The PDK used here is ASAP7 with modified .lib files: the timing, capacitance and power values were changed, while the .lef, .gds and wire RC files are unchanged. All results below are for the modified .lib, and differ from what the original PDK gives.

File: config.mk
export PLATFORM = asap7
export DESIGN_NAME = exe_stage_flat
export DESIGN_NICKNAME = d
export VERILOG_FILES = /design/src/rtl/arm_pkg.sv /design/src/rtl/exe_stage_if.sv /design/src/rtl/val2_generator.sv /design/src/rtl/exe_stage.sv /design/src/flat_wrapper.sv
export SDC_FILE = /design/constraint.sdc
export NUM_CORES = 1
export LEC_CHECK = 0
export ABC_AREA = 1
export BUFFER_PORTS_ARGS = -buffer_cell BUFx2_ASAP7_75t_R
export CORE_MARGIN = 0.5
export CORE_UTILIZATION = 63
export CORNER = TC
export CTS_CLUSTER_DIAMETER = 5
export CTS_CLUSTER_SIZE = 25
export DETAILED_ROUTE_END_ITERATION = 16
export GPL_TIMING_DRIVEN = 0
export PLACE_DENSITY_LB_ADDON = 0.12
export SETUP_SLACK_MARGIN = 40.0
export SLEW_MARGIN = 20
export SYNTH_ARGS = -nofsm -noshare
export SYNTH_HDL_FRONTEND = slang
export SYNTH_SLANG_ARGS = --single-unit
export TC_NLDM_LIB_FILES = /design/modified/asap7sc7p5t_AO_RVT_TT_nldm_211120.lib /design/modified/asap7sc7p5t_INVBUF_RVT_TT_nldm_220122.lib /design/modified/asap7sc7p5t_OA_RVT_TT_nldm_211120.lib /design/modified/asap7sc7p5t_SIMPLE_RVT_TT_nldm_211120.lib /design/modified/asap7sc7p5t_SEQ_RVT_TT_nldm_220123.lib
File: constraint.sdc
# times in ps, capacitances in fF
create_clock -name clk -period 770 [get_ports clk]
set_input_delay 154 -clock clk [delete_from_list [all_inputs] [get_ports clk]]
set_output_delay 154 -clock clk [all_outputs]
set_load 1 [all_outputs]
File: src/rtl/arm_pkg.sv
// Shared definitions for the ARM pipeline: ALU opcodes, shift types,
// NZCV bit positions and forwarding-select codes.
package arm_pkg;

  localparam logic [3:0] STATUS_RST = 4'b0000;

  // ALU opcodes carried on Exe_CMD; unlisted codes are no-ops.
  typedef enum logic [3:0] {
    EXE_NOP = 4'b0000,
    EXE_MOV = 4'b0001,
    EXE_ADD = 4'b0010,
    EXE_ADC = 4'b0011,
    EXE_SUB = 4'b0100,
    EXE_SBC = 4'b0101,
    EXE_AND = 4'b0110,
    EXE_ORR = 4'b0111,
    EXE_EOR = 4'b1000,
    EXE_MVN = 4'b1001
  } exe_cmd_t;

  // Register-operand shift types, from shift_operand[6:5].
  typedef enum logic [1:0] {
    SHIFT_LSL = 2'b00,
    SHIFT_LSR = 2'b01,
    SHIFT_ASR = 2'b10,
    SHIFT_ROR = 2'b11
  } shift_t;

  // Bit positions inside the {N,Z,C,V} status word.
  localparam int FLAG_N = 3;
  localparam int FLAG_Z = 2;
  localparam int FLAG_C = 1;
  localparam int FLAG_V = 0;

  // Operand forwarding selects; code 11 falls back to the register value.
  typedef enum logic [1:0] {
    FWD_REG  = 2'b00,
    FWD_MEM  = 2'b01,
    FWD_WB   = 2'b10,
    FWD_REG2 = 2'b11
  } fwd_sel_t;

endpackage

File: src/rtl/exe_stage_if.sv
// Bus between ID/EX, the execute stage and EX/MEM.
// The forwarding signals exist only when FORWARDING_EN is defined.
interface exe_stage_if;
  import arm_pkg::*;

`ifdef FORWARDING_EN
  logic [1:0]  sel_src1;
  logic [1:0]  sel_src2;
  logic [31:0] MEM_fwd;
  logic [31:0] WB_fwd;
`endif
  logic        freeze;
  logic        WB_EN_in;
  logic        MEM_R_EN_in;
  logic        MEM_W_EN_in;
  logic        B_in;
  logic        S_in;
  logic        imm_in;
  logic [3:0]  Exe_CMD_in;
  logic [3:0]  Dest_in;
  logic [11:0] shift_operand_in;
  logic [23:0] signed_imm_24_in;
  logic [31:0] PC_in;
  logic [31:0] Val_Rn_in;
  logic [31:0] Val_Rm_in;
  logic        carry_in;

  logic [3:0]  status;
  logic        Branch_taken;
  logic [31:0] Branch_address;
  logic        WB_EN;
  logic        MEM_R_EN;
  logic        MEM_W_EN;
  logic [31:0] ALU_res;
  logic [31:0] Val_Rm;
  logic [3:0]  Dest;

  // Execute-stage side.
  modport slave (
`ifdef FORWARDING_EN
    input  sel_src1, sel_src2, MEM_fwd, WB_fwd,
`endif
    input  freeze, WB_EN_in, MEM_R_EN_in, MEM_W_EN_in, B_in, S_in, imm_in,
    input  Exe_CMD_in, Dest_in, shift_operand_in, signed_imm_24_in,
    input  PC_in, Val_Rn_in, Val_Rm_in, carry_in,
    output status, Branch_taken, Branch_address,
    output WB_EN, MEM_R_EN, MEM_W_EN, ALU_res, Val_Rm, Dest
  );

  // Pipeline-control side.
  modport master (
`ifdef FORWARDING_EN
    output sel_src1, sel_src2, MEM_fwd, WB_fwd,
`endif
    output freeze, WB_EN_in, MEM_R_EN_in, MEM_W_EN_in, B_in, S_in, imm_in,
    output Exe_CMD_in, Dest_in, shift_operand_in, signed_imm_24_in,
    output PC_in, Val_Rn_in, Val_Rm_in, carry_in,
    input  status, Branch_taken, Branch_address,
    input  WB_EN, MEM_R_EN, MEM_W_EN, ALU_res, Val_Rm, Dest
  );

endinterface

File: src/rtl/val2_generator.sv
// Combinational second-operand generator: memory offset, rotated
// 8-bit immediate, or shifted Rm, in that priority order.
module val2_generator
  import arm_pkg::*;
(
  input  logic [11:0] shift_operand,
  input  logic        imm,
  input  logic        mem_en,
  input  logic [31:0] rm,
  output logic [31:0] val2
);

  logic [4:0]  shift_amt;
  logic [4:0]  rot_amt;
  logic [63:0] imm_dbl;
  logic [63:0] rm_dbl;
  logic [63:0] imm_rot;
  logic [63:0] rm_rot;

  assign shift_amt = shift_operand[11:7];
  assign rot_amt   = {shift_operand[11:8], 1'b0};
  // Rotates are done as a right shift of the value concatenated with itself.
  assign imm_dbl   = {24'd0, shift_operand[7:0], 24'd0, shift_operand[7:0]};
  assign rm_dbl    = {rm, rm};
  assign imm_rot   = imm_dbl >> rot_amt;
  assign rm_rot    = rm_dbl >> shift_amt;

  // Select the operand; an amount of 0 leaves Rm unchanged for every type.
  always_comb begin
    val2 = rm;
    if (mem_en) begin
      val2 = {20'd0, shift_operand};
    end else if (imm) begin
      val2 = imm_rot[31:0];
    end else begin
      case (shift_t'(shift_operand[6:5]))
        SHIFT_LSL: val2 = rm << shift_amt;
        SHIFT_LSR: val2 = rm >> shift_amt;
        SHIFT_ASR: val2 = $unsigned($signed(rm) >>> shift_amt);
        SHIFT_ROR: val2 = rm_rot[31:0];
        default:   val2 = rm;
      endcase
    end
  end

endmodule

File: src/rtl/exe_stage.sv
// Execute stage: operand select, ALU, NZCV register, branch target and
// the EX/MEM pipeline register. Optional operand forwarding is enabled
// with the FORWARDING_EN macro.
module exe_stage
  import arm_pkg::*;
(
  input logic          clk,
  input logic          rst,
  exe_stage_if.slave   bus
);

  logic [31:0] rn;
  logic [31:0] rm;
  logic [31:0] val2;
  logic [31:0] alu_res;
  logic [3:0]  flags_next;
  logic [32:0] sum;
  logic        ovf;
  logic        op_valid;
  logic        op_arith;

  logic [3:0]  status_reg;
  logic        wb_en_reg;
  logic        mem_r_en_reg;
  logic        mem_w_en_reg;
  logic [31:0] alu_res_reg;
  logic [31:0] val_rm_reg;
  logic [3:0]  dest_reg;

`ifdef FORWARDING_EN
  // Pick Rn from the register file or a later stage.
  always_comb begin
    rn = bus.Val_Rn_in;
    case (fwd_sel_t'(bus.sel_src1))
      FWD_MEM: rn = bus.MEM_fwd;
      FWD_WB:  rn = bus.WB_fwd;
      default: rn = bus.Val_Rn_in;
    endcase
  end

  // Pick Rm the same way; it feeds both Val2 and the store data.
  always_comb begin
    rm = bus.Val_Rm_in;
    case (fwd_sel_t'(bus.sel_src2))
      FWD_MEM: rm = bus.MEM_fwd;
      FWD_WB:  rm = bus.WB_fwd;
      default: rm = bus.Val_Rm_in;
    endcase
  end
`else
  assign rn = bus.Val_Rn_in;
  assign rm = bus.Val_Rm_in;
`endif

  val2_generator u_val2 (
    .shift_operand (bus.shift_operand_in),
    .imm           (bus.imm_in),
    .mem_en        (bus.MEM_R_EN_in | bus.MEM_W_EN_in),
    .rm            (rm),
    .val2          (val2)
  );

  // ALU and next flags; subtracts are Rn + ~Val2 + carry so C means no borrow.
  always_comb begin
    alu_res    = '0;
    sum        = '0;
    ovf        = 1'b0;
    op_valid   = 1'b1;
    op_arith   = 1'b0;
    flags_next = status_reg;
    case (bus.Exe_CMD_in)
      EXE_MOV: alu_res = val2;
      EXE_MVN: alu_res = ~val2;
      EXE_ADD: begin
        sum      = {1'b0, rn} + {1'b0, val2};
        op_arith = 1'b1;
        ovf      = (rn[31] == val2[31]) && (sum[31] != rn[31]);
      end
      EXE_ADC: begin
        sum      = {1'b0, rn} + {1'b0, val2} + {32'd0, bus.carry_in};
        op_arith = 1'b1;
        ovf      = (rn[31] == val2[31]) && (sum[31] != rn[31]);
      end
      EXE_SUB: begin
        sum      = {1'b0, rn} + {1'b0, ~val2} + 33'd1;
        op_arith = 1'b1;
        ovf      = (rn[31] != val2[31]) && (sum[31] != rn[31]);
      end
      EXE_SBC: begin
        sum      = {1'b0, rn} + {1'b0, ~val2} + {32'd0, bus.carry_in};
        op_arith = 1'b1;
        ovf      = (rn[31] != val2[31]) && (sum[31] != rn[31]);
      end
      EXE_AND: alu_res = rn & val2;
      EXE_ORR: alu_res = rn | val2;
      EXE_EOR: alu_res = rn ^ val2;
      default: op_valid = 1'b0;
    endcase
    if (op_arith) begin
      alu_res = sum[31:0];
    end
    if (op_valid) begin
      flags_next[FLAG_N] = alu_res[31];
      flags_next[FLAG_Z] = (alu_res == 32'd0);
      if (op_arith) begin
        flags_next[FLAG_C] = sum[32];
        flags_next[FLAG_V] = ovf;
      end
    end
  end

  // NZCV register: updated by flag-setting instructions unless stalled.
  always_ff @(posedge clk or posedge rst) begin
    if (rst) begin
      status_reg <= STATUS_RST;
    end else if (bus.S_in && !bus.freeze) begin
      status_reg <= flags_next;
    end
  end

  // EX/MEM register: captures results every unstalled cycle.
  always_ff @(posedge clk or posedge rst) begin
    if (rst) begin
      wb_en_reg    <= 1'b0;
      mem_r_en_reg <= 1'b0;
      mem_w_en_reg <= 1'b0;
      alu_res_reg  <= '0;
      val_rm_reg   <= '0;
      dest_reg     <= '0;
    end else if (!bus.freeze) begin
      wb_en_reg    <= bus.WB_EN_in;
      mem_r_en_reg <= bus.MEM_R_EN_in;
      mem_w_en_reg <= bus.MEM_W_EN_in;
      alu_res_reg  <= alu_res;
      val_rm_reg   <= rm;
      dest_reg     <= bus.Dest_in;
    end
  end

  assign bus.status         = status_reg;
  assign bus.WB_EN          = wb_en_reg;
  assign bus.MEM_R_EN       = mem_r_en_reg;
  assign bus.MEM_W_EN       = mem_w_en_reg;
  assign bus.ALU_res        = alu_res_reg;
  assign bus.Val_Rm         = val_rm_reg;
  assign bus.Dest           = dest_reg;

  // Branch resolution is combinational so IF/ID can flush this cycle.
  assign bus.Branch_taken   = bus.B_in;
  assign bus.Branch_address = bus.PC_in +
                              {{6{bus.signed_imm_24_in[23]}}, bus.signed_imm_24_in, 2'b00};

endmodule

File: src/flat_wrapper.sv
// flat-port wrapper written by rule: the top's interface ports become plain ports
module exe_stage_flat import arm_pkg::*;
  (clk, rst, bus_freeze, bus_WB_EN_in, bus_MEM_R_EN_in, bus_MEM_W_EN_in, bus_B_in, bus_S_in, bus_imm_in, bus_Exe_CMD_in, bus_Dest_in, bus_shift_operand_in, bus_signed_imm_24_in, bus_PC_in, bus_Val_Rn_in, bus_Val_Rm_in, bus_carry_in, bus_status, bus_Branch_taken, bus_Branch_address, bus_WB_EN, bus_MEM_R_EN, bus_MEM_W_EN, bus_ALU_res, bus_Val_Rm, bus_Dest);
  exe_stage_if bus_i ();
  input logic clk;
  input logic rst;
  input wire logic [$bits(bus_i.freeze)-1:0] bus_freeze;
  input wire logic [$bits(bus_i.WB_EN_in)-1:0] bus_WB_EN_in;
  input wire logic [$bits(bus_i.MEM_R_EN_in)-1:0] bus_MEM_R_EN_in;
  input wire logic [$bits(bus_i.MEM_W_EN_in)-1:0] bus_MEM_W_EN_in;
  input wire logic [$bits(bus_i.B_in)-1:0] bus_B_in;
  input wire logic [$bits(bus_i.S_in)-1:0] bus_S_in;
  input wire logic [$bits(bus_i.imm_in)-1:0] bus_imm_in;
  input wire logic [$bits(bus_i.Exe_CMD_in)-1:0] bus_Exe_CMD_in;
  input wire logic [$bits(bus_i.Dest_in)-1:0] bus_Dest_in;
  input wire logic [$bits(bus_i.shift_operand_in)-1:0] bus_shift_operand_in;
  input wire logic [$bits(bus_i.signed_imm_24_in)-1:0] bus_signed_imm_24_in;
  input wire logic [$bits(bus_i.PC_in)-1:0] bus_PC_in;
  input wire logic [$bits(bus_i.Val_Rn_in)-1:0] bus_Val_Rn_in;
  input wire logic [$bits(bus_i.Val_Rm_in)-1:0] bus_Val_Rm_in;
  input wire logic [$bits(bus_i.carry_in)-1:0] bus_carry_in;
  output wire logic [$bits(bus_i.status)-1:0] bus_status;
  output wire logic [$bits(bus_i.Branch_taken)-1:0] bus_Branch_taken;
  output wire logic [$bits(bus_i.Branch_address)-1:0] bus_Branch_address;
  output wire logic [$bits(bus_i.WB_EN)-1:0] bus_WB_EN;
  output wire logic [$bits(bus_i.MEM_R_EN)-1:0] bus_MEM_R_EN;
  output wire logic [$bits(bus_i.MEM_W_EN)-1:0] bus_MEM_W_EN;
  output wire logic [$bits(bus_i.ALU_res)-1:0] bus_ALU_res;
  output wire logic [$bits(bus_i.Val_Rm)-1:0] bus_Val_Rm;
  output wire logic [$bits(bus_i.Dest)-1:0] bus_Dest;
  assign bus_i.freeze = bus_freeze;
  assign bus_i.WB_EN_in = bus_WB_EN_in;
  assign bus_i.MEM_R_EN_in = bus_MEM_R_EN_in;
  assign bus_i.MEM_W_EN_in = bus_MEM_W_EN_in;
  assign bus_i.B_in = bus_B_in;
  assign bus_i.S_in = bus_S_in;
  assign bus_i.imm_in = bus_imm_in;
  assign bus_i.Exe_CMD_in = bus_Exe_CMD_in;
  assign bus_i.Dest_in = bus_Dest_in;
  assign bus_i.shift_operand_in = bus_shift_operand_in;
  assign bus_i.signed_imm_24_in = bus_signed_imm_24_in;
  assign bus_i.PC_in = bus_PC_in;
  assign bus_i.Val_Rn_in = bus_Val_Rn_in;
  assign bus_i.Val_Rm_in = bus_Val_Rm_in;
  assign bus_i.carry_in = bus_carry_in;
  assign bus_status = bus_i.status;
  assign bus_Branch_taken = bus_i.Branch_taken;
  assign bus_Branch_address = bus_i.Branch_address;
  assign bus_WB_EN = bus_i.WB_EN;
  assign bus_MEM_R_EN = bus_i.MEM_R_EN;
  assign bus_MEM_W_EN = bus_i.MEM_W_EN;
  assign bus_ALU_res = bus_i.ALU_res;
  assign bus_Val_Rm = bus_i.Val_Rm;
  assign bus_Dest = bus_i.Dest;
  exe_stage u_core (.clk(clk), .rst(rst), .bus(bus_i));
endmodule
File: asap7_excerpts/config.mk
# Excerpt of asap7/config.mk
# A value set with ?= is a default, which the design's own settings replace.
export DONT_USE_CELLS          = *x1p*_ASAP7* *xp*_ASAP7*
export DONT_USE_CELLS          += SDF* ICG*
export IO_PLACER_H             ?= M4
export IO_PLACER_V             ?= M5
export MIN_ROUTING_LAYER       ?= M2
export MIN_CLK_ROUTING_LAYER   ?= M4
export MAX_ROUTING_LAYER       ?= M7
File: asap7_excerpts/tech.lef
# Excerpt of asap7/lef/asap7_tech_1x_201209.lef
LAYER M2
  TYPE ROUTING ;
  DIRECTION HORIZONTAL ;
  WIDTH 0.018 ;
  PITCH 0.045 0.036 ;
END M2
LAYER M3
  TYPE ROUTING ;
  DIRECTION VERTICAL ;
  PITCH 0.036 ;
  WIDTH 0.018 ;
END M3
LAYER M4
  TYPE ROUTING ;
  DIRECTION HORIZONTAL ;
  PITCH 0.048 ;
  WIDTH 0.024 ;
END M4
LAYER M5
  TYPE ROUTING ;
  DIRECTION VERTICAL ;
  PITCH 0.048 ;
  WIDTH 0.024 ;
END M5
LAYER M6
  TYPE ROUTING ;
  DIRECTION HORIZONTAL ;
  PITCH 0.064 ;
  WIDTH 0.032 ;
END M6
LAYER M7
  TYPE ROUTING ;
  DIRECTION VERTICAL ;
  PITCH 0.064 ;
  WIDTH 0.032 ;
  TYPE ROUTING ;
  DIRECTION VERTICAL ;
END M7
# Excerpt of asap7/lef/asap7sc7p5t_28_R_1x_220121a.lef
SITE asap7sc7p5t
  CLASS CORE ;
  SIZE 0.054 BY 0.270 ;
END asap7sc7p5t
File: asap7_excerpts/setRC.tcl
# Excerpt of asap7/setRC.tcl
# kohm/um and fF/um, for estimates until the routed wires are extracted.
set_layer_rc -layer M2 -resistance 4.62311E-02 -capacitance 1.84542E-01
set_layer_rc -layer M3 -resistance 3.63251E-02 -capacitance 1.53955E-01
set_layer_rc -layer M4 -resistance 2.03083E-02 -capacitance 1.89434E-01
set_layer_rc -layer M5 -resistance 1.93005E-02 -capacitance 1.71593E-01
set_layer_rc -layer M6 -resistance 1.18619E-02 -capacitance 1.76146E-01
set_layer_rc -layer M7 -resistance 1.25311E-02 -capacitance 1.47030E-01
set_wire_rc -signal -resistance 3.23151E-02 -capacitance 1.73323E-01
set_wire_rc -clock -resistance 5.13971E-02 -capacitance 1.44549E-01
File: asap7_excerpts/modified/cells.lib
/* modified .lib: these are not the original PDK's values */
/* An excerpt, not the whole library; the values are the modified ones that the flow read. Cells:
   for some kinds of gate, the type with the most total area after synthesis. Some cells of the
   worst setup path after synthesis are included. Some of that path's arcs have their delay table,
   with only the index points near the path's slews and loads. Where several tables fit an arc's
   edges, the slowest sets its delay; tables that set no delay on this path are left out. Further
   tables are examples, with their first few index points only. Units and nominal conditions, the
   same in each file, are given once. Everything else is left out. */
/* /design/modified/asap7sc7p5t_AO_RVT_TT_nldm_211120.lib (modified) */
library (asap7sc7p5t_AO_RVT_TT_nldm_211120) {
  delay_model : table_lookup;
  capacitive_load_unit (1,ff);
  leakage_power_unit : "1pW";
  time_unit : "1ps";
  voltage_unit : "1V";
  nom_voltage : 0.7;
  lu_table_template (delay_template_7x7_x1) {
    variable_1 : input_net_transition;
    variable_2 : total_output_net_capacitance;
  }
  power_lut_template (power_template_7x7_x1) {
    variable_1 : input_transition_time;
    variable_2 : total_output_net_capacitance;
  }
  cell (AO21x1_ASAP7_75t_R) {
    area : 0.08748;
    pin (Y) {
      direction : output;
      function : "(A1 * A2) + (B)";
      timing () {
        related_pin : "A1";
        timing_sense : positive_unate;
        timing_type : combinational;
        cell_fall (delay_template_7x7_x1) {
          index_1 ("5, 10, 20, 40");
          index_2 ("0.72, 1.44, 2.88");
          values ( \
            "12.2159, 14.0994, 17.3599", \
            "13.1245, 15.0103, 18.277", \
            "15.1449, 17.0235, 20.292", \
            "18.5502, 20.4927, 23.8056" \
          );
        }
      }
    }
    pin (A1) {
      direction : input;
      capacitance : 0.478181;
    }
    pin (A2) {
      direction : input;
      capacitance : 0.490217;
    }
    pin (B) {
      direction : input;
      capacitance : 0.490834;
    }
  }
  cell (AOI21x1_ASAP7_75t_R) {
    area : 0.11664;
    leakage_power () {
      value : 87.6017;
    }
    pin (Y) {
      direction : output;
      function : "(!A1 * !B) + (!A2 * !B)";
      internal_power () {
        related_pin : "B";
        when : "(!A1 * !A2)";
        rise_power (power_template_7x7_x1) {
          index_1 ("5, 10, 20");
          index_2 ("0.36, 0.72, 1.44");
          values ( \
            "0.388095, 0.394134, 0.401503", \
            "0.379305, 0.386816, 0.393611", \
            "0.378905, 0.378811, 0.381169" \
          );
        }
      }
    }
    pin (A1) {
      direction : input;
      capacitance : 0.956767;
    }
    pin (A2) {
      direction : input;
      capacitance : 0.828429;
    }
    pin (B) {
      direction : input;
      capacitance : 0.975558;
    }
  }
}
/* /design/modified/asap7sc7p5t_INVBUF_RVT_TT_nldm_220122.lib (modified) */
library (asap7sc7p5t_INVBUF_RVT_TT_nldm_211120) {
  lu_table_template (delay_template_7x7_x1) {
    variable_1 : input_net_transition;
    variable_2 : total_output_net_capacitance;
  }
  power_lut_template (power_template_7x7_x1) {
    variable_1 : input_transition_time;
    variable_2 : total_output_net_capacitance;
  }
  cell (BUFx2_ASAP7_75t_R) {
    area : 0.0729;
    leakage_power () {
      value : 70.9415;
    }
    pin (Y) {
      direction : output;
      function : "A";
      timing () {
        related_pin : "A";
        timing_sense : positive_unate;
        timing_type : combinational;
        cell_rise (delay_template_7x7_x1) {
          index_1 ("5, 10");
          index_2 ("1.44, 2.88");
          values ( \
            "15.5966, 18.6502", \
            "17.2338, 20.2232" \
          );
        }
      }
    }
    pin (A) {
      direction : input;
      capacitance : 0.347281;
    }
  }
  cell (INVx1_ASAP7_75t_R) {
    area : 0.04374;
    leakage_power () {
      value : 30.6953;
    }
    pin (Y) {
      direction : output;
      function : "!A";
      timing () {
        related_pin : "A";
        timing_sense : negative_unate;
        timing_type : combinational;
        cell_fall (delay_template_7x7_x1) {
          index_1 ("5, 10, 20, 40");
          index_2 ("0.72, 1.44, 2.88");
          values ( \
            "3.84332, 5.37358, 8.36998", \
            "4.93633, 6.50214, 9.49555", \
            "6.4679, 8.55955, 11.7771", \
            "8.49216, 11.4065, 15.7332" \
          );
        }
      }
      internal_power () {
        related_pin : "A";
        rise_power (power_template_7x7_x1) {
          index_1 ("5, 10");
          index_2 ("0.72, 1.44, 2.88");
          values ( \
            "0.195737, 0.200859, 0.204319", \
            "0.187142, 0.191973, 0.193453" \
          );
        }
      }
    }
    pin (A) {
      direction : input;
      capacitance : 0.402953;
    }
  }
}
/* /design/modified/asap7sc7p5t_OA_RVT_TT_nldm_211120.lib (modified) */
library (asap7sc7p5t_OA_RVT_TT_nldm_211120) {
  lu_table_template (delay_template_7x7_x1) {
    variable_1 : input_net_transition;
    variable_2 : total_output_net_capacitance;
  }
  cell (OA21x2_ASAP7_75t_R) {
    area : 0.10206;
    pin (Y) {
      direction : output;
      function : "(A1 * B) + (A2 * B)";
      timing () {
        related_pin : "A1";
        timing_sense : positive_unate;
        timing_type : combinational;
        cell_fall (delay_template_7x7_x1) {
          index_1 ("10, 20, 40");
          index_2 ("1.44, 2.88, 5.76");
          values ( \
            "20.0934, 22.8749, 27.4705", \
            "22.1123, 24.8905, 29.4889", \
            "25.791, 28.5885, 33.2197" \
          );
        }
      }
    }
    pin (A1) {
      direction : input;
      capacitance : 0.388279;
    }
    pin (A2) {
      direction : input;
      capacitance : 0.409424;
    }
    pin (B) {
      direction : input;
      capacitance : 0.400858;
    }
  }
  cell (OAI21x1_ASAP7_75t_R) {
    area : 0.11664;
    leakage_power () {
      value : 89.6544;
    }
    pin (Y) {
      direction : output;
      function : "(!A1 * !A2) + (!B)";
    }
    pin (A1) {
      direction : input;
      capacitance : 0.77868;
    }
    pin (A2) {
      direction : input;
      capacitance : 0.666748;
    }
    pin (B) {
      direction : input;
      capacitance : 0.875483;
    }
  }
}
/* /design/modified/asap7sc7p5t_SIMPLE_RVT_TT_nldm_211120.lib (modified) */
library (asap7sc7p5t_SIMPLE_RVT_TT_nldm_211120) {
  lu_table_template (delay_template_7x7_x1) {
    variable_1 : input_net_transition;
    variable_2 : total_output_net_capacitance;
  }
  power_lut_template (power_template_7x7_x1) {
    variable_1 : input_transition_time;
    variable_2 : total_output_net_capacitance;
  }
  cell (AND2x2_ASAP7_75t_R) {
    area : 0.08748;
    leakage_power () {
      value : 73.3951;
    }
    pin (Y) {
      direction : output;
      function : "(A * B)";
    }
    pin (A) {
      direction : input;
      capacitance : 0.454326;
    }
    pin (B) {
      direction : input;
      capacitance : 0.494743;
    }
  }
  cell (AND3x1_ASAP7_75t_R) {
    area : 0.08748;
    pin (Y) {
      direction : output;
      function : "(A * B * C)";
      timing () {
        related_pin : "A";
        timing_sense : positive_unate;
        timing_type : combinational;
        cell_fall (delay_template_7x7_x1) {
          index_1 ("5, 10, 20");
          index_2 ("0.72, 1.44, 2.88, 5.76");
          values ( \
            "13.6731, 16.2989, 21.1096, 30.4328", \
            "15.4787, 18.1051, 22.9295, 32.2635", \
            "18.7617, 21.4108, 26.2547, 35.5725" \
          );
        }
      }
    }
    pin (A) {
      direction : input;
      capacitance : 0.55437;
    }
    pin (B) {
      direction : input;
      capacitance : 0.519834;
    }
    pin (C) {
      direction : input;
      capacitance : 0.519153;
    }
  }
  cell (FAx1_ASAP7_75t_R) {
    area : 0.20412;
    leakage_power () {
      value : 123.07;
    }
    pin (CON) {
      direction : output;
      function : "(!A * !B) + (!A * !CI) + (!B * !CI)";
      timing () {
        related_pin : "CI";
        timing_sense : negative_unate;
        timing_type : combinational;
        when : "(!A * B)";
        cell_rise (delay_template_7x7_x1) {
          index_1 ("5, 10");
          index_2 ("0.72, 1.44");
          values ( \
            "16.491, 21.6793", \
            "17.8643, 23.0311" \
          );
        }
      }
    }
    pin (SN) {
      direction : output;
      function : "(A * B * !CI) + (A * !B * CI) + (!A * B * CI) + (!A * !B * !CI)";
    }
    pin (A) {
      direction : input;
      capacitance : 1.37022;
    }
    pin (B) {
      direction : input;
      capacitance : 1.49753;
    }
    pin (CI) {
      direction : input;
      capacitance : 1.12084;
    }
  }
  cell (NAND2x1_ASAP7_75t_R) {
    area : 0.08748;
    leakage_power () {
      value : 70.2513;
    }
    pin (Y) {
      direction : output;
      function : "(!A) + (!B)";
      timing () {
        related_pin : "A";
        timing_sense : negative_unate;
        timing_type : combinational;
        cell_rise (delay_template_7x7_x1) {
          index_1 ("5, 10, 20");
          index_2 ("0.72, 1.44");
          values ( \
            "6.74512, 8.67185", \
            "7.86013, 9.8501", \
            "10.238, 12.1904" \
          );
        }
      }
      internal_power () {
        related_pin : "B";
        rise_power (power_template_7x7_x1) {
          index_1 ("5, 10");
          index_2 ("0.72, 1.44, 2.88");
          values ( \
            "0.29472, 0.306444, 0.31594", \
            "0.283126, 0.292311, 0.302936" \
          );
        }
      }
    }
    pin (A) {
      direction : input;
      capacitance : 0.81195;
    }
    pin (B) {
      direction : input;
      capacitance : 0.812071;
    }
  }
  cell (NOR2x1_ASAP7_75t_R) {
    area : 0.08748;
    leakage_power () {
      value : 43.4933;
    }
    pin (Y) {
      direction : output;
      function : "(!A * !B)";
      timing () {
        related_pin : "A";
        timing_sense : negative_unate;
        timing_type : combinational;
        cell_rise (delay_template_7x7_x1) {
          index_1 ("5, 10");
          index_2 ("0.72, 1.44");
          values ( \
            "10.0658, 13.1087", \
            "11.6966, 14.7635" \
          );
        }
      }
    }
    pin (A) {
      direction : input;
      capacitance : 0.801088;
    }
    pin (B) {
      direction : input;
      capacitance : 0.813744;
    }
  }
  cell (OR3x1_ASAP7_75t_R) {
    area : 0.08748;
    leakage_power () {
      value : 67.1748;
    }
    pin (Y) {
      direction : output;
      function : "(A) + (B) + (C)";
      timing () {
        related_pin : "A";
        timing_sense : positive_unate;
        timing_type : combinational;
        cell_rise (delay_template_7x7_x1) {
          index_1 ("5, 10, 20");
          index_2 ("0.72, 1.44");
          values ( \
            "9.18024, 11.2918", \
            "10.3365, 12.4441", \
            "12.3202, 14.4329" \
          );
        }
      }
    }
    pin (A) {
      direction : input;
      capacitance : 0.443632;
    }
    pin (B) {
      direction : input;
      capacitance : 0.414797;
    }
    pin (C) {
      direction : input;
      capacitance : 0.415011;
    }
  }
  cell (TIEHIx1_ASAP7_75t_R) {
    area : 0.04374;
    leakage_power () {
      value : 0.613783;
    }
    pin (H) {
      direction : output;
      function : "1";
    }
  }
  cell (XNOR2x2_ASAP7_75t_R) {
    area : 0.16038;
    pin (Y) {
      direction : output;
      function : "(A * B) + (!A * !B)";
      timing () {
        related_pin : "B";
        timing_sense : negative_unate;
        timing_type : combinational;
        when : "!A";
        cell_fall (delay_template_7x7_x1) {
          index_1 ("5, 10, 20");
          index_2 ("1.44, 2.88, 5.76");
          values ( \
            "36.5186, 40.4287, 46.7859", \
            "38.106, 41.98, 48.3428", \
            "40.9149, 44.8148, 51.1692" \
          );
        }
      }
    }
    pin (A) {
      direction : input;
      capacitance : 0.972655;
    }
    pin (B) {
      direction : input;
      capacitance : 0.940348;
    }
  }
  cell (XOR2x2_ASAP7_75t_R) {
    area : 0.16038;
    leakage_power () {
      value : 172.292;
    }
    pin (Y) {
      direction : output;
      function : "(A * !B) + (!A * B)";
    }
    pin (A) {
      direction : input;
      capacitance : 0.920837;
    }
    pin (B) {
      direction : input;
      capacitance : 0.972031;
    }
  }
}
/* /design/modified/asap7sc7p5t_SEQ_RVT_TT_nldm_220123.lib (modified) */
library (asap7sc7p5t_SEQ_RVT_TT_nldm_220123) {
  lu_table_template (delay_template_7x7) {
    variable_1 : input_net_transition;
    variable_2 : total_output_net_capacitance;
  }
  cell (DFFASRHQNx1_ASAP7_75t_R) {
    area : 0.37908;
    leakage_power () {
      value : 314.525;
    }
    pin (QN) {
      direction : output;
      function : "IQN";
      timing () {
        related_pin : "CLK";
        timing_sense : non_unate;
        timing_type : rising_edge;
        cell_rise (delay_template_7x7) {
          index_1 ("5, 10, 20");
          index_2 ("0.72, 1.44");
          values ( \
            "33.8488, 37.2719", \
            "34.9871, 38.4091", \
            "37.2016, 40.6351" \
          );
        }
      }
    }
    pin (CLK) {
      direction : input;
      capacitance : 0.421238;
    }
    pin (D) {
      direction : input;
      capacitance : 0.511128;
    }
    pin (RESETN) {
      direction : input;
      capacitance : 0.673209;
    }
    pin (SETN) {
      direction : input;
      capacitance : 0.9823;
    }
    ff (IQN,IQNN) {
      clear : "!SETN";
      clocked_on : "CLK";
      next_state : "!D";
      preset : "!RESETN";
    }
  }
}
The following results are with the modified .lib, not the original.
==> After elaboration in Yosys (flattened, before gate mapping) <==
Index checks and enable logic that the tools add are counted.
{ "op_classes": {"addsub": 6, "eq_ne": 18, "shift": 5, "n_mux": 9, "bitwise_logic": 5, "n_reduce_logical": 12} }
{ "ops": {"columns": ["cell", "count"], "rows": [
  ["$pmux W32 S5", 1],
  ["$pmux W33 S4", 1],
  ["$pmux W32 S4", 1],
  ["$mux W32", 3],
  ["$add A32 B32 Y33", 2],
  ["$add A33 B1 Y33", 2],
  ["$shr A64 B5 Y32", 1],
  ["$shr A40 B5 Y32", 1],
  ["$add A33 B1 Y33 const B", 1],
  ["$add A32 B32 Y32", 1],
  ["$and A32 B32 Y32", 1],
  ["$logic_not A32 Y1", 1],
  ["$not A32 Y32", 1],
  ["$or A32 B32 Y32", 1],
  ["$shl A32 B5 Y32", 1],
  ["$shr A32 B5 Y32", 1],
  ["$sshr A32 B5 Y32", 1],
  ["$xor A32 B32 Y32", 1],
  ["$eq A4 B3 Y1 const B", 4],
  ["$reduce_or A9 Y1", 1],
  ["$eq A4 B2 Y1 const B", 2],
  ["$eq A4 B4 Y1 const B", 2],
  ["$logic_and A1 B1 Y1", 5],
  ["$ne A1 B1 Y1", 5],
  ["12 further kinds", 14]
]} }
{ "word_totals": {"reg_bits": 75, "out_inout_bits": 108, "word_cells": 63} }

==> Logic depth before layout (Yosys ltp) <==
{ "depth": {"depth_word": 10, "mapped_depth": 41, "ltp_nobuf": 41} }

==> Modules after synthesis <==
A second synthesis with hierarchy kept.
{ "unflattened": {"hier_cells": 3808, "area_unflattened_um2": 376.791} }
{ "modules_own_cells": {"columns": ["mod", "instances", "cells_per_inst", "area_per_inst_um2", "seq_area_each_um2"], "rows": [
  ["exe_stage", 1, 2691, 264.292, 28.431],
  ["val2_generator", 1, 1117, 112.499, 0.000]
]} }

==> Worst setup path after synthesis <==
No wires, ideal clock.
{ "synth_timing": {"path_type": "input port to output port", "from": "input bus_signed_imm_24_in[0]", "to": "output bus_Branch_address[30]", "arrival_ps": 595.1, "path_slack_ps": 20.9, "stages": 29, "path_buffers": 0, "path_cell_list": "NAND2x1 > INVx1 > FAx1 > INVx1 > FAx1 > INVx1 > FAx1 > INVx1 > FAx1 > INVx1 > FAx1 > INVx1 > FAx1 > INVx1 > FAx1 > NOR2x1 > OA21x2 > AND2x2 > OA21x2 > AO21x1 > AO21x1 > AND3x1 > OA21x2 > AO221x1 > AO21x1 > AND3x1 > OA21x2 > AOI21x1 > XNOR2x2"} }
{ "synth_via": {"elab_chain_len": 1} }
{ "synth_rtl": {"columns": ["element", "line_no", "source"], "rows": [
  ["start: declaration", "flat_wrapper.sv:17", "input wire logic [$bits(bus_i.signed_imm_24_in)-1:0] bus_signed_imm_24_in;"],
  ["$add A32 B32 Y32", "exe_stage.sv:150", "assign bus.Branch_address = bus.PC_in +"],
  ["end: declaration", "flat_wrapper.sv:24", "output wire logic [$bits(bus_i.Branch_address)-1:0] bus_Branch_address;"]
]} }
Every way passes these cells.

==> Worst setup path in the final report <==
Same ends and word-level chain as after synthesis.

==> Cells and area after synthesis, for the excerpt's cell types <==
{ "synth_cell_usage": {"columns": ["lib_cell", "count", "area_um2"], "rows": [
  ["AOI21x1", 614, 71.617],
  ["NAND2x1", 732, 64.035],
  ["INVx1", 747, 32.674],
  ["OAI21x1", 275, 32.076],
  ["DFFASRHQNx1", 75, 28.431],
  ["AO21x1", 198, 17.321],
  ["NOR2x1", 197, 17.234],
  ["OA21x2", 79, 8.063],
  ["BUFx2", 91, 6.634],
  ["XOR2x2", 32, 5.132],
  ["AND2x2", 53, 4.636],
  ["OR3x1", 43, 3.762],
  ["FAx1", 9, 1.837],
  ["AND3x1", 12, 1.050],
  ["XNOR2x2", 2, 0.321],
  ["TIEHIx1", 1, 0.044],
  ["other types (26)", 622, 89.346],
  ["all cells", 3782, 384.212]
]} }

==> Cell delays on the worst setup path before layout <==
No wires, ideal clock.
{ "synth_path_start": {"path_type": "input port to output port", "input_arrival_ps": 154.0} }
{ "synth_path_arcs": {"columns": ["lib_cell", "pins", "edge_in_out", "input_slew_ps", "fanout", "load_fF", "arc_delay_ps", "t_out_ps"], "rows": [
  ["NAND2x1", "A->Y", "fall->rise", 0.0, 1, 0.40, 4.8, 158.8],
  ["INVx1", "A->Y", "rise->fall", 6.3, 1, 1.12, 5.0, 163.8],
  ["FAx1", "CI->CON", "fall->rise", 6.1, 1, 0.40, 14.5, 178.3],
  ["INVx1", "A->Y", "rise->fall", 26.3, 1, 1.12, 8.4, 186.7],
  ["FAx1", "CI->CON", "fall->rise", 9.0, 1, 0.40, 15.3, 202.0],
  ["INVx1", "A->Y", "rise->fall", 26.3, 1, 1.12, 8.4, 210.5],
  ["FAx1", "CI->CON", "fall->rise", 9.0, 1, 0.40, 15.3, 225.8],
  ["INVx1", "A->Y", "rise->fall", 26.3, 1, 1.12, 8.4, 234.2],
  ["FAx1", "CI->CON", "fall->rise", 9.0, 1, 0.40, 15.3, 249.5],
  ["INVx1", "A->Y", "rise->fall", 26.3, 1, 1.12, 8.4, 257.9],
  ["FAx1", "CI->CON", "fall->rise", 9.0, 1, 0.40, 15.3, 273.2],
  ["INVx1", "A->Y", "rise->fall", 26.3, 1, 1.12, 8.4, 281.6],
  ["(+5 left out)", null, null, null, null, null, null, null],
  ["AND2x2", "B->Y", "fall->fall", 9.0, 1, 0.41, 18.0, 390.3],
  ["OA21x2", "A2->Y", "fall->fall", 6.7, 2, 1.39, 19.3, 409.5],
  ["AO21x1", "A1->Y", "fall->fall", 9.0, 2, 1.39, 14.7, 424.2],
  ["AO21x1", "A1->Y", "fall->fall", 8.8, 2, 1.38, 14.6, 438.9],
  ["AND3x1", "A->Y", "fall->fall", 8.8, 2, 1.22, 16.9, 455.7],
  ["OA21x2", "A2->Y", "fall->fall", 11.4, 2, 1.33, 20.2, 476.0],
  ["AO221x1", "B2->Y", "fall->fall", 8.8, 2, 1.39, 19.7, 495.7],
  ["AO21x1", "A1->Y", "fall->fall", 10.4, 2, 1.48, 15.2, 510.8],
  ["AND3x1", "A->Y", "fall->fall", 9.1, 3, 2.03, 19.8, 530.6],
  ["OA21x2", "A1->Y", "fall->fall", 16.6, 1, 0.83, 20.2, 550.8],
  ["AOI21x1", "A2->Y", "fall->rise", 7.5, 1, 0.94, 7.3, 558.2],
  ["XNOR2x2", "B->Y", "rise->fall", 10.2, 1, 1.00, 37.0, 595.1]
]} }
{ "synth_capture": {"arrival_ps": 595.1, "required_ps": 616.0, "path_slack_ps": 20.9} }

The following results are with the modified .lib, not the original.
==> flow_summary_export.csv <==
group,metric,value,unit
run_status,status,"finished, violations left",
run_status,failed_checks,"negative setup slack",
floorplan,die_w,25.7,µm
pwr,ir_drop,0.00162,V
clocking,cts_sinks,75,
drt,wl_per_cell,2.69,µm
drt,drt_iter0_drc,589,
critical_path,r2r-start,"u_core.bus.Val_Rm[21]",
pwr,power,0.000982,W
timing,grt_setup_unrepaired,"true",
critical_path,cp-endpoint,"bus_Branch_address[30]",
cells_and_area,antenna_cells,0,
drt,num_vias,34200,
timing,tightest_slew,102,ps
timing,fmax,1260,MHz
placement,pre_cts_slack,-37.2,ps
timing,slew_violations,0,
global_routing,grt_pass1_wl,16900,µm
floorplan,die_area,660,µm²
placement,io_buffer_count,245,
global_routing,grt-ovfl-total,0,
cells_and_area,regArea,28.4,µm²
drt,routed_via_density,7.92,
cells_and_area,final_layout_size_suffix_gt1_share,19.1,%
timing,max_slew_margin,68.2,%
clocking,clk_path_buf_depth,2,
critical_path,slowest_stage,"XNOR2x2",
timing,finalCriticalPeriod,794,ps
placement,hpwl,10100,µm
floorplan,initial_core_util,63.5,%
floorplan,core_area,605,µm²
floorplan,pin_count,258,
floorplan,die_y,25.7,µm
drt,drc,0,
pwr,p_per_area,2350,mW/mm²
critical_path,crit_start,"bus_signed_imm_24_in[0]",
drt,postRouteAntennaNets,0,
critical_path,reg2reg_to,"u_core.bus.Val_Rm[21]",
synth,yosys.cell_types.count,42,
synth,synth_cells,3782,
global_routing,track_usage,20.7,%
timing,skew,0,ps
critical_path,crit_fanout,3,
synth,ys_seq_area_share,7.40,%
synth,syn_area,384,µm²
timing,hold_violations,0,
global_routing,grt_use_m2,44.1,%
global_routing,grt_use_m4,6.50,%
timing,min_period_over_period,103,%
cells_and_area,nNetsFinal,4293,
critical_path,start_kind,"input port",
critical_path,cp_slowest_stage_delay,37,ps
synth,yosys_register_bits,75,
cells_and_area,multiInputGateArea,302,µm²
critical_path,criticalPathCategory,"input port to primary output",
timing,whs,40.2,ps
critical_path,crit_path_end_kind,"primary output",
critical_path,crit_top_cell,"FAx1",
floorplan,row_count,91,
clocking,cts_buffers,9,
drt,drt-total-wl,11600,µm
placement,gp_routability_congestion,0.739,
clocking,clockRootBuffer,"BUFx8",
critical_path,worstPathRequired,616,ps
critical_path,r2r_slack,678,ps
critical_path,cp.arrival,640,ps
cells_and_area,area_growth,8.78,%
timing,setup_ws,-24.1,ps
hold_path,hold_class,"flop to flop",
global_routing,grt_max_degree,41,
timing,setup_tns,-29.5,ps
timing,finalSetupViolations,2,
global_routing,grt-busiest-layer,"M2",
cells_and_area,fill_cells,3823,
clocking,cts_max_level,3,
pwr,p_leak,208,nW
critical_path,reg2reg_depth,3,
synth,synth_area_per_cell,0.102,µm²
drt,drt_first_pass_iters,4,
clocking,clk_pin_slew_worst_paths,18,ps
clocking,worstSkewPairLatency,49,ps
global_routing,use_m3,43.6,%
flow_run,cap_violations,0,
clocking,cts_tree,"done",
global_routing,grt_pass1_vias,29800,
synth,yosys_warnings,1,
-- kinds of logic (layout without fill, tap and decap cells) --
group	Yosys count	count (layout)	synth area share, %
flops	75	75	7.40
other cells	1	75	0.0114
fa+ha+maj	12	12	0.581
xor+xnor	34	34	1.42
simple gates	1390	1390	37.7
compound gates	1296	1296	38.8
buf+inv	974	1257	14.1
-- final cells by class --
| class | count | share of cell area, % |
|---|---|---|
| Multi-Input combinational cell | 2732 | 72.2 |
| Inverter | 803 | 8.64 |
| Sequential cell | 75 | 6.80 |
| Timing Repair Buffer | 267 | 5.19 |
| Buffer | 171 | 4.32 |
| Tap cell | 182 | 1.27 |
| Tie cell | 75 | 0.785 |
| Clock buffer | 10 | 0.481 |
| Clock inverter | 6 | 0.307 |
-- critical path: cells and delay by family --
kind                     cells  cell delay, ps
adder cells (fa/ha/maj)      7             123
AO/OA/AOI/OAI                9             156
AND/OR/NAND/NOR              5              78
buffers and inverters        9              89
XOR/XNOR                     1              37
-- per-layer routing --
metal  share of wire (%)  wire length, µm
M4                    15             1710
M5                   4.9              567
M7                 0.069                8
M3                    50             5770
M2                    30             3540
M6                  0.10               12
-- synth_stat cells --
library cell  instances  area share, %
AND2x2               53            1.2
AND3x1               12           0.27
AO21x1              198            4.5
AO221x1              39            1.5
AO22x1                3           0.10
AO31x2                2           0.12
AO32x1                7           0.21
AOI211x1             40            1.8
AOI21x1             614             19
AOI22x1              36            1.4
BUFx12f              16            1.1
BUFx2                91            1.7
BUFx3                26           0.59
BUFx4                 9           0.24
BUFx4f                4           0.12
BUFx5                 3          0.091
BUFx6f               22           0.83
DFFASRHQNx1          75            7.4
FAx1                  9           0.48
INVx1               747            8.5
INVx2                49           0.74
INVx3                 5          0.095
INVx4                 1          0.023
INVx5                 1          0.027
MAJx2                 3           0.10
NAND2x1             732             17
NAND2x2              68            2.6
NAND3x1             242             10
NAND3x2               4           0.30
NOR2x1              197            4.5
NOR2x2               10           0.38
NOR3x1                2          0.083
OA211x2               2          0.061
OA21x2               79            2.1
OAI21x1             275            8.3
OAI22x1               1          0.038
OR2x2                20           0.46
OR3x1                43           0.98
OR4x1                 7           0.19
TIEHIx1               1          0.011
XNOR2x2               2          0.083
XOR2x2               32            1.3
-- layout by cell type, fill, tap and decap left out, types with 40 or more instances in the layout --
master | synthesis | final
INVx1 | 747 | 745
NAND2x1 | 732 | 731
AOI21x1 | 614 | 614
BUFx2 | 91 | 326
OAI21x1 | 275 | 275
NAND3x1 | 242 | 242
AO21x1 | 198 | 198
NOR2x1 | 197 | 197
OA21x2 | 79 | 79
DFFASRHQNx1 | 75 | 75
TIEHIx1 | 1 | 75
NAND2x2 | 68 | 69
INVx2 | 49 | 51
AND2x2 | 53 | 51
BUFx6f | 22 | 45
OR3x1 | 43 | 43
AOI211x1 | 40 | 40
-- what timing repair did --
item / 4_1_cts / 5_1_grt
pin swaps: 14 / 10
resized for setup: 16 / 5
setup buffers: 15 / 6
endpoints found under the setup margin: 9 / 11
hold buffers: 0 / 0
-- through the flow --
step / utilization [%] / instances / area, µm²
2_1_floorplan: - / 3856 / 387
3_3_place_gp: 67.9 / 4283 / 411
3_5_place_dp: 67.9 / 4284 / 411
4_1_cts: 68.9 / 4315 / 417
5_1_grt: 69.1 / 4321 / 418
6_report: 69.1 / 4321 / 418
-- power by group --
group          switching, W  leakage [nW]  internal, W  total (W)
logic              0.000366           192     0.000326   0.000692
clock network     0.0000464          2.02    0.0000890   0.000135
registers        0.00000498          14.3     0.000150   0.000155
-- worst min path at each step --
stage | startpoint | endpoint | slack [ps] | cells past startpoint
floorplan | u_core.bus.ALU_res[30] | u_core.bus.ALU_res[30] | 42 | 2
global placement | u_core.bus.ALU_res[19] | u_core.bus.ALU_res[19] | 40 | 2
detailed placement | u_core.bus.ALU_res[22] | u_core.bus.ALU_res[22] | 41 | 2
CTS | u_core.bus.ALU_res[22] | u_core.bus.ALU_res[22] | 41 | 2
global route | u_core.bus.ALU_res[19] | u_core.bus.ALU_res[19] | 41 | 2
finish | u_core.bus.ALU_res[30] | u_core.bus.ALU_res[30] | 40 | 2
(Power assumes the default switching activity.)
